File: src/rtl/magia_tile_pkg.sv
// Shared definitions for the iDMA event collector: pending and fault bit positions
// and the 6-bit event vector type.
package magia_tile_pkg;

  localparam int A2O_DONE = 0;
  localparam int A2O_IDLE = 1;
  localparam int A2O_ERR  = 2;
  localparam int O2A_DONE = 3;
  localparam int O2A_IDLE = 4;
  localparam int O2A_ERR  = 5;

  localparam int FLT_A2O_OVF = 0;
  localparam int FLT_A2O_UNF = 1;
  localparam int FLT_O2A_OVF = 2;
  localparam int FLT_O2A_UNF = 3;

  typedef logic [5:0] evt_vec_t;

endpackage

File: src/rtl/idma_ch_evt_tracker.sv
// Per-channel tracker: outstanding-transfer counter, saturating error counter,
// registered idle pulse, pending set strobes and sticky over/underflow faults.
module idma_ch_evt_tracker #(
  parameter int CNT_W     = 4,
  parameter int ERR_CNT_W = 8
) (
  input  logic                 clk_i,
  input  logic                 rst_i,
  input  logic                 clear_i,
  input  logic                 start_i,
  input  logic                 done_i,
  input  logic                 error_i,
  output logic [CNT_W-1:0]     outstanding_o,
  output logic [ERR_CNT_W-1:0] err_cnt_o,
  output logic                 idle_evt_o,
  output logic                 set_done_o,
  output logic                 set_idle_o,
  output logic                 set_err_o,
  output logic                 overflow_o,
  output logic                 underflow_o
);

  localparam logic [CNT_W-1:0]     CNT_MAX = '1;
  localparam logic [ERR_CNT_W-1:0] ERR_MAX = '1;
  localparam logic [CNT_W-1:0]     CNT_ONE = CNT_W'(1);

  logic [CNT_W-1:0]     cnt_d, cnt_q;
  logic [ERR_CNT_W-1:0] err_d, err_q;
  logic                 idle_d, idle_q;
  logic                 ovf_d, ovf_q;
  logic                 unf_d, unf_q;
  logic                 comp;
  logic                 to_idle;

  // Done and error together are a single completion.
  assign comp = done_i | error_i;

  always_comb begin
    cnt_d   = cnt_q;
    err_d   = err_q;
    ovf_d   = ovf_q;
    unf_d   = unf_q;
    to_idle = 1'b0;
    if (start_i && !comp) begin
      if (cnt_q == CNT_MAX) ovf_d = 1'b1;
      else                  cnt_d = cnt_q + 1'b1;
    end else if (comp && !start_i) begin
      if (cnt_q == '0) begin
        unf_d = 1'b1;
      end else begin
        cnt_d   = cnt_q - 1'b1;
        to_idle = (cnt_q == CNT_ONE);
      end
    end
    if (error_i && err_q != ERR_MAX) err_d = err_q + 1'b1;
    idle_d = to_idle;
    if (clear_i) begin
      cnt_d  = '0;
      err_d  = '0;
      ovf_d  = 1'b0;
      unf_d  = 1'b0;
      idle_d = 1'b0;
    end
  end

  always_ff @(posedge clk_i or posedge rst_i) begin
    if (rst_i) begin
      cnt_q  <= '0;
      err_q  <= '0;
      idle_q <= 1'b0;
      ovf_q  <= 1'b0;
      unf_q  <= 1'b0;
    end else begin
      cnt_q  <= cnt_d;
      err_q  <= err_d;
      idle_q <= idle_d;
      ovf_q  <= ovf_d;
      unf_q  <= unf_d;
    end
  end

  assign outstanding_o = cnt_q;
  assign err_cnt_o     = err_q;
  assign idle_evt_o    = idle_q;
  assign overflow_o    = ovf_q;
  assign underflow_o   = unf_q;
  // Strobes land in the pending register on the same edge as the idle pulse.
  assign set_done_o    = done_i;
  assign set_err_o     = error_i;
  assign set_idle_o    = to_idle;

endmodule

File: src/rtl/idma_evt_collector.sv
// Collects iDMA a2o/o2a start/done/error pulses into sticky pending events,
// a maskable level IRQ, per-channel idle pulses, counters and fault flags.
module idma_evt_collector
  import magia_tile_pkg::*;
#(
  parameter int CNT_W     = 4,
  parameter int ERR_CNT_W = 8
) (
  input  logic                 clk_i,
  input  logic                 rst_i,
  input  logic                 clear_i,
  input  logic                 a2o_start_i,
  input  logic                 a2o_done_i,
  input  logic                 a2o_error_i,
  input  logic                 o2a_start_i,
  input  logic                 o2a_done_i,
  input  logic                 o2a_error_i,
  input  logic [5:0]           irq_mask_i,
  input  logic [5:0]           ack_i,
  output logic [5:0]           pending_o,
  output logic                 irq_o,
  output logic [1:0]           idle_evt_o,
  output logic [CNT_W-1:0]     a2o_outstanding_o,
  output logic [CNT_W-1:0]     o2a_outstanding_o,
  output logic [ERR_CNT_W-1:0] a2o_err_cnt_o,
  output logic [ERR_CNT_W-1:0] o2a_err_cnt_o,
  output logic [3:0]           fault_o
);

  evt_vec_t pending_d, pending_q;
  evt_vec_t set_vec;
  logic     a2o_set_done, a2o_set_idle, a2o_set_err;
  logic     o2a_set_done, o2a_set_idle, o2a_set_err;
  logic     a2o_ovf, a2o_unf, o2a_ovf, o2a_unf;

  idma_ch_evt_tracker #(.CNT_W(CNT_W), .ERR_CNT_W(ERR_CNT_W)) u_a2o (
    .clk_i         (clk_i),
    .rst_i         (rst_i),
    .clear_i       (clear_i),
    .start_i       (a2o_start_i),
    .done_i        (a2o_done_i),
    .error_i       (a2o_error_i),
    .outstanding_o (a2o_outstanding_o),
    .err_cnt_o     (a2o_err_cnt_o),
    .idle_evt_o    (idle_evt_o[0]),
    .set_done_o    (a2o_set_done),
    .set_idle_o    (a2o_set_idle),
    .set_err_o     (a2o_set_err),
    .overflow_o    (a2o_ovf),
    .underflow_o   (a2o_unf)
  );

  idma_ch_evt_tracker #(.CNT_W(CNT_W), .ERR_CNT_W(ERR_CNT_W)) u_o2a (
    .clk_i         (clk_i),
    .rst_i         (rst_i),
    .clear_i       (clear_i),
    .start_i       (o2a_start_i),
    .done_i        (o2a_done_i),
    .error_i       (o2a_error_i),
    .outstanding_o (o2a_outstanding_o),
    .err_cnt_o     (o2a_err_cnt_o),
    .idle_evt_o    (idle_evt_o[1]),
    .set_done_o    (o2a_set_done),
    .set_idle_o    (o2a_set_idle),
    .set_err_o     (o2a_set_err),
    .overflow_o    (o2a_ovf),
    .underflow_o   (o2a_unf)
  );

  always_comb begin
    set_vec           = '0;
    set_vec[A2O_DONE] = a2o_set_done;
    set_vec[A2O_IDLE] = a2o_set_idle;
    set_vec[A2O_ERR]  = a2o_set_err;
    set_vec[O2A_DONE] = o2a_set_done;
    set_vec[O2A_IDLE] = o2a_set_idle;
    set_vec[O2A_ERR]  = o2a_set_err;
  end

  // A set and an ack on the same bit in one cycle leave the bit set.
  always_comb begin
    pending_d = (pending_q & ~ack_i) | set_vec;
    if (clear_i) pending_d = '0;
  end

  always_ff @(posedge clk_i or posedge rst_i) begin
    if (rst_i) pending_q <= '0;
    else       pending_q <= pending_d;
  end

  always_comb begin
    fault_o              = '0;
    fault_o[FLT_A2O_OVF] = a2o_ovf;
    fault_o[FLT_A2O_UNF] = a2o_unf;
    fault_o[FLT_O2A_OVF] = o2a_ovf;
    fault_o[FLT_O2A_UNF] = o2a_unf;
  end

  assign pending_o = pending_q;
  assign irq_o     = |(pending_q & irq_mask_i);

endmodule

File: config.mk
export PLATFORM = asap7
export DESIGN_NAME = idma_evt_collector
export DESIGN_NICKNAME = d
export VERILOG_FILES = /design/src/rtl/magia_tile_pkg.sv /design/src/rtl/idma_ch_evt_tracker.sv /design/src/rtl/idma_evt_collector.sv
export SDC_FILE = /design/constraint.sdc
export NUM_CORES = 1
export LEC_CHECK = 0
export ABC_AREA = 1
export BUFFER_PORTS_ARGS = -buffer_cell BUFx4_ASAP7_75t_R
export CORE_MARGIN = 1.5
export CORE_UTILIZATION = 35
export CORNER = TC
export DETAILED_ROUTE_END_ITERATION = 8
export PLACE_DENSITY = 0.68
export SYNTH_ARGS = -nofsm -noshare
export SYNTH_HDL_FRONTEND = slang
export SYNTH_SLANG_ARGS = --single-unit
File: constraint.sdc
# times in ps, capacitances in fF
create_clock -name clk_i -period 400 [get_ports clk_i]
set_input_delay 40 -clock clk_i [delete_from_list [all_inputs] [get_ports clk_i]]
set_output_delay 40 -clock clk_i [all_outputs]
set_load 1 [all_outputs]
======== Word-level counts from Yosys, hierarchy flattened ========
Cells that the tools add are included.
storage, ports and cells
  flip-flop bits (word level) ............. 36
cells by class
  add/sub/neg operators ................... 6
  equal/unequal tests ..................... 12
  mux-type cells .......................... 37
  bitwise logic cells ..................... 6
  reduce and logical (&&, ||, !) cells .... 31
operators by type and width
  kind                 count
  $mux 4               10
  $mux 8               4
  $mux 1               22
  $reduce_bool 2->1    10
  $add 8x1->8 const B  2
  $ne 8x8->1 const B   2
  $and 6x6->6          2
  $reduce_and 3->1     4
  $add 4x1->4 const B  2
  $eq 4x1->1 const B   2
  $eq 4x4->1 const B   2
  $logic_not 4->1      2
  $sub 4x1->4 const B  2
  $logic_and 1x1->1    6
  $mux 6               1
  $ne 3x2->1 const B   2
  $ne 3x3->1 const B   2
  $not 6->6            1
  $or 6x6->6           1
  $reduce_bool 3->1    2
  $reduce_or 6->1      1
  $logic_not 1->1      4
  $ne 2x2->1 const B   2
  $reduce_and 2->1     2
  $or 1x1->1           2

======== Depth between registers and ports, before layout ========
Gate-level depths: netlist of the first run.
  word-level depth ........................ 6
  gate-level depth with buffers ........... 8

======== Modules after synthesis ========
A second synthesis of the first run with hierarchy kept.
unflattened totals
  cell total of the unflattened synthesis .. 303
  area total of the unflattened synthesis .. 38.681 µm²
modules (own cells, without submodules)
  module               times used  cells each  area an instance (µm²)  seq. area each (µm²)
  idma_ch_evt_tracker  2           132         16.796                  5.686
  idma_evt_collector   1           39          5.088                   2.274

======== Least setup slack after synthesis of the first run ========
OpenSTA, ideal clock, no wires.
  path kind ............................... register -> register
  from .................................... reg u_a2o.err_q[1] (netlist: u_a2o.err_cnt_o[1])
  to ...................................... reg u_a2o.err_q[6] (netlist: u_a2o.err_cnt_o[6])
  arrival time ............................ 218.8 ps
  required time ........................... 380.8 ps
  slack ................................... 162.0 ps
  cell stages (with the launch flop) ...... 7
  path buffers ............................ 0
  clock period less this slack ............ 238.0 ps
  cells stage by stage .................... DFFASRHQNx1 -> NOR2x2 -> NAND2x2 -> OAI21x1 -> NOR2x2 -> XOR2x2 -> NOR2x2
on the way
  cells in the longest elaborated chain, start to end .. 3
  elaborated cells on any way between the ends .. 6
  classes of those cells .................. add/sub (1); eq/ne (1); mux (2); reduce/logical (2)
ends and longest elaborated chain
  element                                      RTL line                   source
  start: declaration                           idma_ch_evt_tracker.sv:28  logic [ERR_CNT_W-1:0] err_d, err_q;
  start signal: assignment                     idma_ch_evt_tracker.sv:75  err_q <= err_d;
  $add 8x1->8 or $ne 8x8->1 (tied branches)    idma_ch_evt_tracker.sv:55  if (error_i && err_q != ERR_MAX) err_d = err_q + 1'b1;
  $mux 8 or $logic_and 1x1->1 (tied branches)  idma_ch_evt_tracker.sv:55
  $mux 8 or $reduce_bool 2->1 (tied branches)  --
Parallel ways exist; a longest one is shown, timed or not. The select of a mux whose other input is x is not followed.
A chain may end at the register's enable or synchronous reset.

======== Final worst setup path of the first run ========
Same ends and word-level chain as after synthesis.

==> results of run 1 <==
## per-stage QoR
stage | std cells | setup WS, ps | hold slack, ps
global route | 429 | 133 | 9.92
finish | 429 | 142 | 13.5
floorplan | 300 | 162 | 50.5
CTS | 429 | 142 | 10.8
global placement | 421 | 140 | 62.7
detailed placement | 421 | 136 | 63.5
## per-layer routing
metal  GRT usage  vias up  part of all wire
M5        0.0191        0             0.038
M6             0        0                 0
M3        0.0934      112              0.46
M4        0.0154       30             0.090
M2         0.122     1300              0.41
M7             0        -                 0
M1             -      960                 -
## worst paths after layout
check                                               start                                  to  slack (ps)  cells past startpoint
setup / recovery           u_a2o.err_cnt_o[1]$_DFFE_PP0P_      u_a2o.err_cnt_o[6]$_DFFE_PP0P_         142                      6
hold / removal                                    clear_i      u_a2o.err_cnt_o[7]$_DFFE_PP0P_          14                      2
setup reg to reg           u_a2o.err_cnt_o[1]$_DFFE_PP0P_      u_a2o.err_cnt_o[6]$_DFFE_PP0P_         142                      6
hold reg to reg            u_o2a.err_cnt_o[5]$_DFFE_PP0P_      u_o2a.err_cnt_o[5]$_DFFE_PP0P_          61                      1
max in group asynchronous                           rst_i  u_a2o.outstanding_o[3]$_DFFE_PP0P_         339                      3
min in group asynchronous                           rst_i      u_a2o.err_cnt_o[2]$_DFFE_PP0P_          25                      3
## cell usage after synthesis, drive strengths merged
master | n | area (sq um)
INV | 54 | 2.43
NOR2 | 40 | 3.85
DFFASRHQN | 36 | 13.6
NAND2 | 31 | 3.06
OAI21 | 22 | 2.57
AOI21 | 13 | 1.52
OA21 | 12 | 1.22
AND2 | 11 | 1.02
BUF | 11 | 0.846
AO21 | 10 | 0.875
AND3 | 6 | 0.525
OR3 | 4 | 0.350
AO22 | 3 | 0.394
NAND3 | 3 | 0.481
XOR2 | 3 | 0.481
AND4 | 2 | 0.204
AOI211 | 1 | 0.175
AOI22 | 1 | 0.146
OA211 | 1 | 0.117
TIEHI | 1 | 0.0437
## sequential cells by signal, summed over array words and instances, names as in the netlist, 4 cells and up
| register | count |
|---|---|
| u_o2a.outstanding_o | 4 |
| u_o2a.err_cnt_o | 8 |
| u_a2o.outstanding_o | 4 |
| u_a2o.err_cnt_o | 8 |
| pending_o | 6 |
## layout make-up
cell class	instances	area, sq um	area share
Tap cell	72	2.10	0.0483
Clock buffer	8	0.685	0.0158
Timing Repair Buffer	60	6.08	0.140
Sequential cell	36	13.6	0.314
Tie cell	36	1.57	0.0362
Inverter	54	2.43	0.0560
Multi-Input combinational cell	163	17.0	0.390
## kinds of logic after synthesis
group                     Yosys count  share of synthesized area
AOI/OAI and AO/OA                  63                      0.207
other                               1                    0.00129
and+or+nand+nor                    97                      0.280
DFF                                36                      0.402
xor gates and xnor gates            3                     0.0142
buffers and inverters              65                     0.0966
## where the power goes
group	internal, mW	switching (mW)
Sequential	0.0918	0.0202
Clock	0.0259	0.0338
Combinational	0.0738	0.0799
==> results.sh, run 1 <==
export IMPL_run_status="finished, final reports clean"
export IMPL_wl_per_cell_um=1.54
export IMPL_final_max_slew_viol_count=0
export IMPL_max_stage_delay_ps=81
export IMPL_cts_made_buffers=5
export IMPL_m3RoutedLength_um=302
export IMPL_area_delta_synth_final_pct=28.1
export IMPL_root_buffer="BUFx2"
export IMPL_first_pass_iters=3
export IMPL_relSlewSlack=0.656
export IMPL_grt_pass1_wl_um=1100
export IMPL_cts_tree="done"
export IMPL_placed_area_sq_um=42.8
export IMPL_cp_slowest_cell="DFFASRHQNx1"
export IMPL_hold_buffers=0
export IMPL_drtAntennaViolNets=0
export IMPL_drive_gt1_frac=0.314
export IMPL_clock_fmax_mhz=3880
export IMPL_crit_path_frequent_cell="NOR2x2"
export IMPL_post_cts_setup_buffers=0
export IMPL_peakVddDrop_mv=2.12
export IMPL_startpoint_type="register"
export IMPL_die_area_sq_um=165
export IMPL_rsz0062_at_grt="false"
export IMPL_route_layer_m2_wl_um=272
export IMPL_gp_congestion=0.526
export IMPL_yosys_register_bits=36
export IMPL_die_width_um=12.8
export IMPL_antennaDiodeCount=0
export IMPL_final_util=0.455
export IMPL_dpl_hpwl_um=534
export IMPL_nets=377
export IMPL_tns_ps=0
export IMPL_power_leakage_nw=32.0
export IMPL_row_count=36
export IMPL_finalClockSkew_ps=4.95
export IMPL_setup_viol=0
export IMPL_grt_overflow=0
export IMPL_worstPathMaxFanout=7
export IMPL_crit_type="register to register"
export IMPL_wl_m4_um=59
export IMPL_endpoint_kind="register"
export IMPL_grt_max_degree=37
export IMPL_initial_core_util=0.355
export IMPL_finalPower_mw=0.325
export IMPL_cellPowerDensity_nw_per_um2=7480
export IMPL_fin_crit_ps=258
export IMPL_via_per_inst=5.60
export IMPL_portBuffers=57
export IMPL_ioPinCount=58
export IMPL_core_sq_um=95.5
export IMPL_yosysSeqAreaShare=0.402
export IMPL_drt_iter0_drc=62
export IMPL_critPathTopFamily="flip-flops"
export IMPL_synth_cell_types=25
export IMPL_finalInstanceArea_sq_um=43.5
export IMPL_drc=0
export IMPL_fillCellCount=512
export IMPL_netlist_area_sq_um=34.0
export IMPL_h_tree_depth=2
export IMPL_path_buf_inv=0
export IMPL_numClockSinks=36
export IMPL_final_common_cell="BUFx4"
export IMPL_ys_warn_count=1
export IMPL_crit_chain="NOR2x2, NAND2x2, OAI21x1, NOR2x2, XOR2x2, NOR2x2"
export IMPL_grt_usage=0.0508
export IMPL_clock_tree_buffer_depth=2
export IMPL_clk_pin_slew_ps=32
export IMPL_avgSynthCellArea_sq_um=0.128
export IMPL_cap_violations=0
export IMPL_synthCells=265
export IMPL_cts_resized_gates=0
export IMPL_crit_arrival_ps=292
export IMPL_routed_wl_um=659
export IMPL_cp_data_required_time_ps=434
export IMPL_hold_viol_final=0
export IMPL_period_share=0.644
export IMPL_hold_path_class="input port to register"
export IMPL_worstMarginPinSlew_ps=110
export IMPL_die_h_um=12.8
export IMPL_insertion_delay_ps=52
export IMPL_final_cell_mix="57 x BUFx4, 49 x INVx1, 36 x DFFASRHQNx1, 36 x TIEHIx1, 34 x NOR2x1"
export IMPL_grt_pass1_vias=2231
export IMPL_vias=2402
Note: power is estimated with default switching activity, not from simulation.
==> inputs of run 2 (changes only) <==
--- a/config.mk
+++ b/config.mk
@@ -5,13 +5,13 @@
 export SDC_FILE = /design/constraint.sdc
 export NUM_CORES = 1
 export LEC_CHECK = 0
-export ABC_AREA = 1
+export ABC_AREA = 0
 export BUFFER_PORTS_ARGS = -buffer_cell BUFx4_ASAP7_75t_R
 export CORE_MARGIN = 1.5
 export CORE_UTILIZATION = 35
 export CORNER = TC
 export DETAILED_ROUTE_END_ITERATION = 8
-export PLACE_DENSITY = 0.68
+export PLACE_DENSITY = 0.7
 export SYNTH_ARGS = -nofsm -noshare
 export SYNTH_HDL_FRONTEND = slang
 export SYNTH_SLANG_ARGS = --single-unit
==> constraint.sdc (replaced) <==
# times in ps, capacitances in fF
create_clock -name clk_i -period 220 [get_ports clk_i]
set_input_delay 22 -clock clk_i [delete_from_list [all_inputs] [get_ports clk_i]]
set_output_delay 22 -clock clk_i [all_outputs]
set_load 1 [all_outputs]
==> results.sh, run 2 <==
export IMPL_first_pass_iters=4
export IMPL_cts_made_buffers=5
export IMPL_die_area_sq_um=159
export IMPL_wl_per_cell_um=1.69
export IMPL_cp_slowest_cell="DFFASRHQNx1"
export IMPL_area_delta_synth_final_pct=48.5
export IMPL_clock_tree_buffer_depth=2
export IMPL_clock_fmax_mhz=3720
export IMPL_grt_pass1_vias=2576
export IMPL_fin_crit_ps=269
export IMPL_nets=412
export IMPL_die_width_um=12.6
export IMPL_final_util=0.531
export IMPL_grt_max_degree=37
export IMPL_drtAntennaViolNets=0
export IMPL_ys_warn_count=1
export IMPL_peakVddDrop_mv=3.46
export IMPL_die_h_um=12.6
export IMPL_fillCellCount=487
export IMPL_yosysSeqAreaShare=0.422
export IMPL_period_share=1.22
export IMPL_endpoint_kind="output pin"
export IMPL_worstPathMaxFanout=2
export IMPL_cts_tree="done"
export IMPL_final_max_slew_viol_count=0
export IMPL_dpl_hpwl_um=577
export IMPL_core_sq_um=90.3
export IMPL_drive_gt1_frac=0.467
export IMPL_final_cell_mix="52 x BUFx4, 50 x BUFx3, 36 x DFFASRHQNx1, 36 x TIEHIx1, 33 x INVx1"
export IMPL_critPathTopFamily="compound AO/OA/AOI/OAI gates"
export IMPL_failed_checks="setup timing"
export IMPL_hold_viol_final=0
export IMPL_grt_usage=0.0597
export IMPL_crit_arrival_ps=247
export IMPL_avgSynthCellArea_sq_um=0.134
export IMPL_final_common_cell="BUFx4"
export IMPL_vias=2820
export IMPL_yosysTopAreaCellShare=0.422
export IMPL_cp_data_required_time_ps=198
export IMPL_clk_pin_slew_ps=35
export IMPL_synth_common_cells="43 x INVx1, 36 x DFFASRHQNx1, 18 x NOR2x1, 16 x BUFx2, 13 x OR4x1"
export IMPL_finalPower_mw=0.630
export IMPL_via_per_inst=6.10
export IMPL_setup_slack_ps=-48.9
export IMPL_insertion_delay_ps=53
export IMPL_netlist_area_sq_um=32.3
export IMPL_drt_iter0_drc=67
export IMPL_grt_pass1_wl_um=1260
export IMPL_antennaDiodeCount=0
export IMPL_rsz0062_at_grt="true"
export IMPL_hold_path_class="input port to asynchronous set/reset pin"
export IMPL_seqCellArea_sq_um=13.6
export IMPL_drc=0
export IMPL_synth_most_common_cell="INVx1"
export IMPL_synth_ff_type="DFFASRHQNx1"
export IMPL_h_tree_depth=2
export IMPL_routed_wl_um=783
export IMPL_row_count=35
export IMPL_synth_cell_types=32
export IMPL_grt_overflow=0
export IMPL_crit_type="register to output pin"
export IMPL_cap_violations=0
export IMPL_relSlewSlack=0.632
export IMPL_startpoint_type="register"
export IMPL_run_status="finished with violations"
export IMPL_ioPinCount=58
export IMPL_synthCells=242
export IMPL_place_inst=422
export IMPL_synth_top_area_cell="DFFASRHQNx1"
export IMPL_power_leakage_nw=44.0
export IMPL_max_stage_delay_ps=67
export IMPL_yosys_register_bits=36
export IMPL_setup_viol=13
export IMPL_worstMarginPinSlew_ps=118
export IMPL_pre_cts_ws_ps=-9.30
export IMPL_multiInputGateArea_sq_um=15.5
export IMPL_root_buffer="BUFx2"
export IMPL_gp_congestion=0.534
export IMPL_path_buf_inv=2
export IMPL_finalClockSkew_ps=4.51
export IMPL_numClockSinks=36
export IMPL_cellPowerDensity_nw_per_um2=13100
export IMPL_fin_cells=462
export IMPL_portBuffers=57
export IMPL_synth_area_top_cells="DFFASRHQNx1 42%, INVx1 5.8%, NOR2x1 4.9%, OR4x1 4.1%, BUFx2 3.6%"
export IMPL_crit_chain="INVx1, AO22x2, AO221x1, AO221x1, BUFx4f"
export IMPL_crit_path_frequent_cell="AO221x1"
export IMPL_initial_core_util=0.358
export IMPL_async_flop_share=1.00
## run 2: kinds of logic after synthesis
family          count (synthesis)  share of synthesized area
flops                          36                      0.422
other cells                     1                    0.00135
simple gates                   87                      0.257
xor+xnor                        4                     0.0199
compound gates                 53                      0.198
buf+inv                        61                      0.102
## run 2: timing repair
item                                    CTS  global route
endpoints found under the hold margin     6             0
endpoints found under the setup margin   19            35
resized for setup                        12            19
cloned                                    0             0
setup buffers                            13            12
hold buffers                             10             0
pin swaps                                11            17
## run 2: cell type report
class / instances / area share
clock buffer: 8 / 0.0198
inverter: 43 / 0.0438
multi-input combinational: 144 / 0.324
sequential: 36 / 0.284
tap: 70 / 0.0425
tie: 36 / 0.0328
timing repair buffer: 125 / 0.253
## run 2: tightest hold or removal path: stages
cell   delay, ps
BUFx4         22
INVx1          7
BUFx3         47
## run 2: final timing paths
path                       depth (start not counted)                                  to                               start  slack [ps]
max                                                5                               irq_o              pending_o[3]$_DFF_PP0_         -49
min                                                3      u_a2o.err_cnt_o[7]$_DFFE_PP0P_                               rst_i           6
max reg2reg                                        5  u_a2o.outstanding_o[3]$_DFFE_PP0P_  u_a2o.outstanding_o[0]$_DFFE_PP0P_         -15
min reg2reg                                        1        u_a2o.overflow_o$_DFFE_PP0P_        u_a2o.overflow_o$_DFFE_PP0P_          58
max in group asynchronous                          3      u_o2a.err_cnt_o[2]$_DFFE_PP0P_                               rst_i         176
min in group clk_i                                 3      u_a2o.err_cnt_o[7]$_DFFE_PP0P_                             clear_i           7
## run 2: through the flow
stage	setup TNS (ps)	hold slack (ps)	cell area, sq um
2_1_floorplan	-101	32.7	34.0
3_3_place_gp	-8.48	58.6	43.6
3_5_place_dp	-35.9	58.8	43.6
4_1_cts	-129	6.67	46.5
5_1_grt	-224	4.89	48.0
6_report	-130	5.70	48.0
## run 2: per-layer routing
layer | GRT usage | vias up | wire length, um
M1 | - | 1082 | -
M2 | 0.138 | 1529 | 298
M3 | 0.115 | 172 | 371
M4 | 0.0194 | 37 | 83
M5 | 0.0205 | 0 | 30
M6 | 0 | 0 | 0
M7 | 0 | - | 0
## run 2: power breakdown
| group | switching, mW | internal, mW | total (mW) |
|---|---|---|---|
| clock network | 0.0655 | 0.0762 | 0.142 |
| logic | 0.146 | 0.177 | 0.323 |
| registers | 0.0151 | 0.150 | 0.165 |
==> inputs of run 3 (changes only) <==
--- a/config.mk
+++ b/config.mk
@@ -14,4 +14,6 @@
 export PLACE_DENSITY = 0.7
 export SYNTH_ARGS = -nofsm -noshare
 export SYNTH_HDL_FRONTEND = slang
+export SYNTH_HIERARCHICAL = 1
+export SYNTH_MINIMUM_KEEP_SIZE = 0
 export SYNTH_SLANG_ARGS = --single-unit
==> results.sh, run 3 <==
export IMPL_synth_ff_type="DFFASRHQNx1"
export IMPL_place_inst=434
export IMPL_row_count=35
export IMPL_grt_overflow=0
export IMPL_routed_wl_um=765
export IMPL_drtAntennaViolNets=0
export IMPL_grt_pass1_wl_um=1240
export IMPL_hold_viol_final=0
export IMPL_worstMarginPinSlew_ps=138
export IMPL_grt_busiest_layer="M2"
export IMPL_drive_gt1_frac=0.482
export IMPL_vias=2863
export IMPL_initial_core_util=0.363
export IMPL_area_delta_synth_final_pct=46.4
export IMPL_nets=427
export IMPL_m4_usage=0.0148
export IMPL_ys_warn_count=34
export IMPL_p_comb_frac=0.588
export IMPL_final_common_cell="BUFx3"
export IMPL_crit_arrival_ps=211
export IMPL_grtUsagem2=0.132
export IMPL_synth_most_common_cell="INVx1"
export IMPL_synthCells=251
export IMPL_grt_usage=0.0569
export IMPL_clk_pin_slew_ps=38
export IMPL_crit_type="register to output pin"
export IMPL_pwr_share_seq=0.253
export IMPL_final_max_slew_viol_count=0
export IMPL_numClockSinks=36
export IMPL_antennaDiodeCount=0
export IMPL_yosysTopAreaCellShare=0.409
export IMPL_finalInstanceArea_sq_um=48.9
export IMPL_die_area_sq_um=163
export IMPL_p_int_mw=0.438
export IMPL_use_m3=0.111
export IMPL_synth_cell_types=30
export IMPL_cap_violations=0
export IMPL_dpl_hpwl_um=584
export IMPL_avgSynthCellArea_sq_um=0.133
export IMPL_yosysSeqAreaShare=0.409
export IMPL_die_h_um=12.8
export IMPL_run_status="finished with violations"
export IMPL_period_share=1.06
export IMPL_placed_area_sq_um=44.9
export IMPL_rsz0062_at_grt="true"
export IMPL_core_sq_um=91.9
export IMPL_power_switching_mw=0.281
export IMPL_ioPinCount=58
export IMPL_failed_checks="setup timing"
export IMPL_h_tree_depth=2
export IMPL_cp_data_required_time_ps=198
export IMPL_gp_congestion=0.540
export IMPL_setup_slack_ps=-12.7
export IMPL_endpoint_kind="output pin"
export IMPL_first_pass_iters=4
export IMPL_yosys_register_bits=36
export IMPL_fin_hold_ws_ps=10.0
export IMPL_finalClockSkew_ps=4.62
export IMPL_cellPowerDensity_nw_per_um2=14700
export IMPL_seqCellArea_sq_um=13.6
export IMPL_async_flop_share=1.00
export IMPL_drc=0
export IMPL_synth_area_top_cells="DFFASRHQNx1 41%, OAI21x1 7.0%, INVx1 5.0%, OA21x2 4.9%, NOR2x1 3.7%"
export IMPL_grt_pass1_vias=2665
export IMPL_multiInputGateArea_sq_um=16.1
export IMPL_setup_viol=16
export IMPL_hold_path_class="input port to register"
export IMPL_synth_common_cells="38 x INVx1, 36 x DFFASRHQNx1, 20 x OAI21x1, 16 x OA21x2, 14 x NOR2x1"
export IMPL_startpoint_type="register"
export IMPL_peakVddDrop_mv=4.32
export IMPL_final_cell_mix="61 x BUFx3, 54 x BUFx4, 36 x DFFASRHQNx1, 36 x TIEHIx1, 33 x INVx1"
export IMPL_via_per_inst=6.00
export IMPL_netlist_area_sq_um=33.4
export IMPL_fin_cells=477
export IMPL_fillCellCount=483
export IMPL_grt_max_degree=17
export IMPL_power_leakage_nw=43.6
export IMPL_final_util=0.532
export IMPL_clock_fmax_mhz=4300
export IMPL_fin_crit_ps=233
export IMPL_tns_ps=-50.1
export IMPL_root_buffer="BUFx2"
export IMPL_cts_tree="done"
export IMPL_switching_share=0.391
export IMPL_portBuffers=57
export IMPL_insertion_delay_ps=53
export IMPL_wl_per_cell_um=1.60
export IMPL_synth_top_area_cell="DFFASRHQNx1"
export IMPL_drt_iter0_drc=77
export IMPL_cts_made_buffers=5
export IMPL_relSlewSlack=0.570
export IMPL_pwr_share_clk=0.160
export IMPL_clock_tree_buffer_depth=2
export IMPL_worstPathMaxFanout=2
export IMPL_die_width_um=12.8
run 3: cell types whose count changed after synthesis, sizes merged, moves of 4 or more:
| cell | previous run | this run |
|---|---|---|
| OR3 | 9 | 13 |
| OA33 | 0 | 6 |
| AO21 | 10 | 0 |
| OAI21 | 5 | 20 |
| OA21 | 11 | 16 |
| AOI21 | 9 | 4 |
| OR4 | 14 | 10 |
run 3: critical path: stages (launching register included):
cell and delay, ps:
DFFASRHQNx1 73, INVx3 10, AO22x2 26, OR3x1 30, BUFx4f 19
run 3: path summary, 6_finish.rpt:
path | startpoint | end | slack (ps) | depth (start not counted)
max | pending_o[3]$_DFF_PP0_ | irq_o | -13 | 4
min | clear_i | u_a2o/err_cnt_o[7]$_DFFE_PP0P_ | 10 | 3
max reg2reg | u_a2o/outstanding_o[0]$_DFFE_PP0P_ | u_a2o/outstanding_o[2]$_DFFE_PP0P_ | -12 | 5
min reg2reg | u_o2a/overflow_o$_DFFE_PP0P_ | u_o2a/overflow_o$_DFFE_PP0P_ | 57 | 1
max in group asynchronous | rst_i | u_a2o/outstanding_o[0]$_DFFE_PP0P_ | 166 | 3
min in group asynchronous | rst_i | pending_o[0]$_DFF_PP0_ | 13 | 4
run 3: cells by family after synthesis:
kind of cell / share of synthesized area
and+or+nand+nor: 0.267
other: 0.00393
AOI/OAI and AO/OA: 0.202
xor gates and xnor gates: 0.0105
DFF: 0.409
buffers and inverters: 0.107
run 3: area by class of cell:
| class | count | share of cell area |
|---|---|---|
| Clock buffer | 7 | 0.0131 |
| Clock inverter | 1 | 0.00149 |
| Inverter | 46 | 0.0474 |
| Multi-Input combinational cell | 148 | 0.329 |
| Sequential cell | 36 | 0.279 |
| Tap cell | 70 | 0.0418 |
| Tie cell | 36 | 0.0322 |
| Timing Repair Buffer | 133 | 0.255 |
run 3: timing repair:
action / 4_1_cts / 5_1_grt
pin swaps: 11 / 18
setup buffers: 12 / 12
hold endpoints to repair: 16 / 0
endpoints found under the setup margin: 24 / 37
hold buffers: 13 / 0
resized for setup: 6 / 10
run 3: metrics by stage:
stage	setup slack (ps)	power, mW
floorplan	-29.3	0.412
global placement	-1.61	0.530
detailed placement	-4.55	0.533
CTS	-13.1	0.677
global route	-21.4	0.748
finish	-12.7	0.719
run 3: metal layers:
metal / up-vias / wire length (um)
M6: 0 / 0
M5: 0 / 26
M4: 29 / 71
M7: - / 0
M1: 1118 / -
M2: 1537 / 307
M3: 179 / 360
run 3: power by group through the flow:
stage                     sequential, mW  clock, mW  combinational, mW
after floorplan                    0.189          0              0.223
after global placement             0.187          0              0.343
after detailed placement           0.188          0              0.345
after CTS                          0.182      0.116              0.380
after global routing               0.183      0.123              0.442
final                              0.182      0.115              0.422
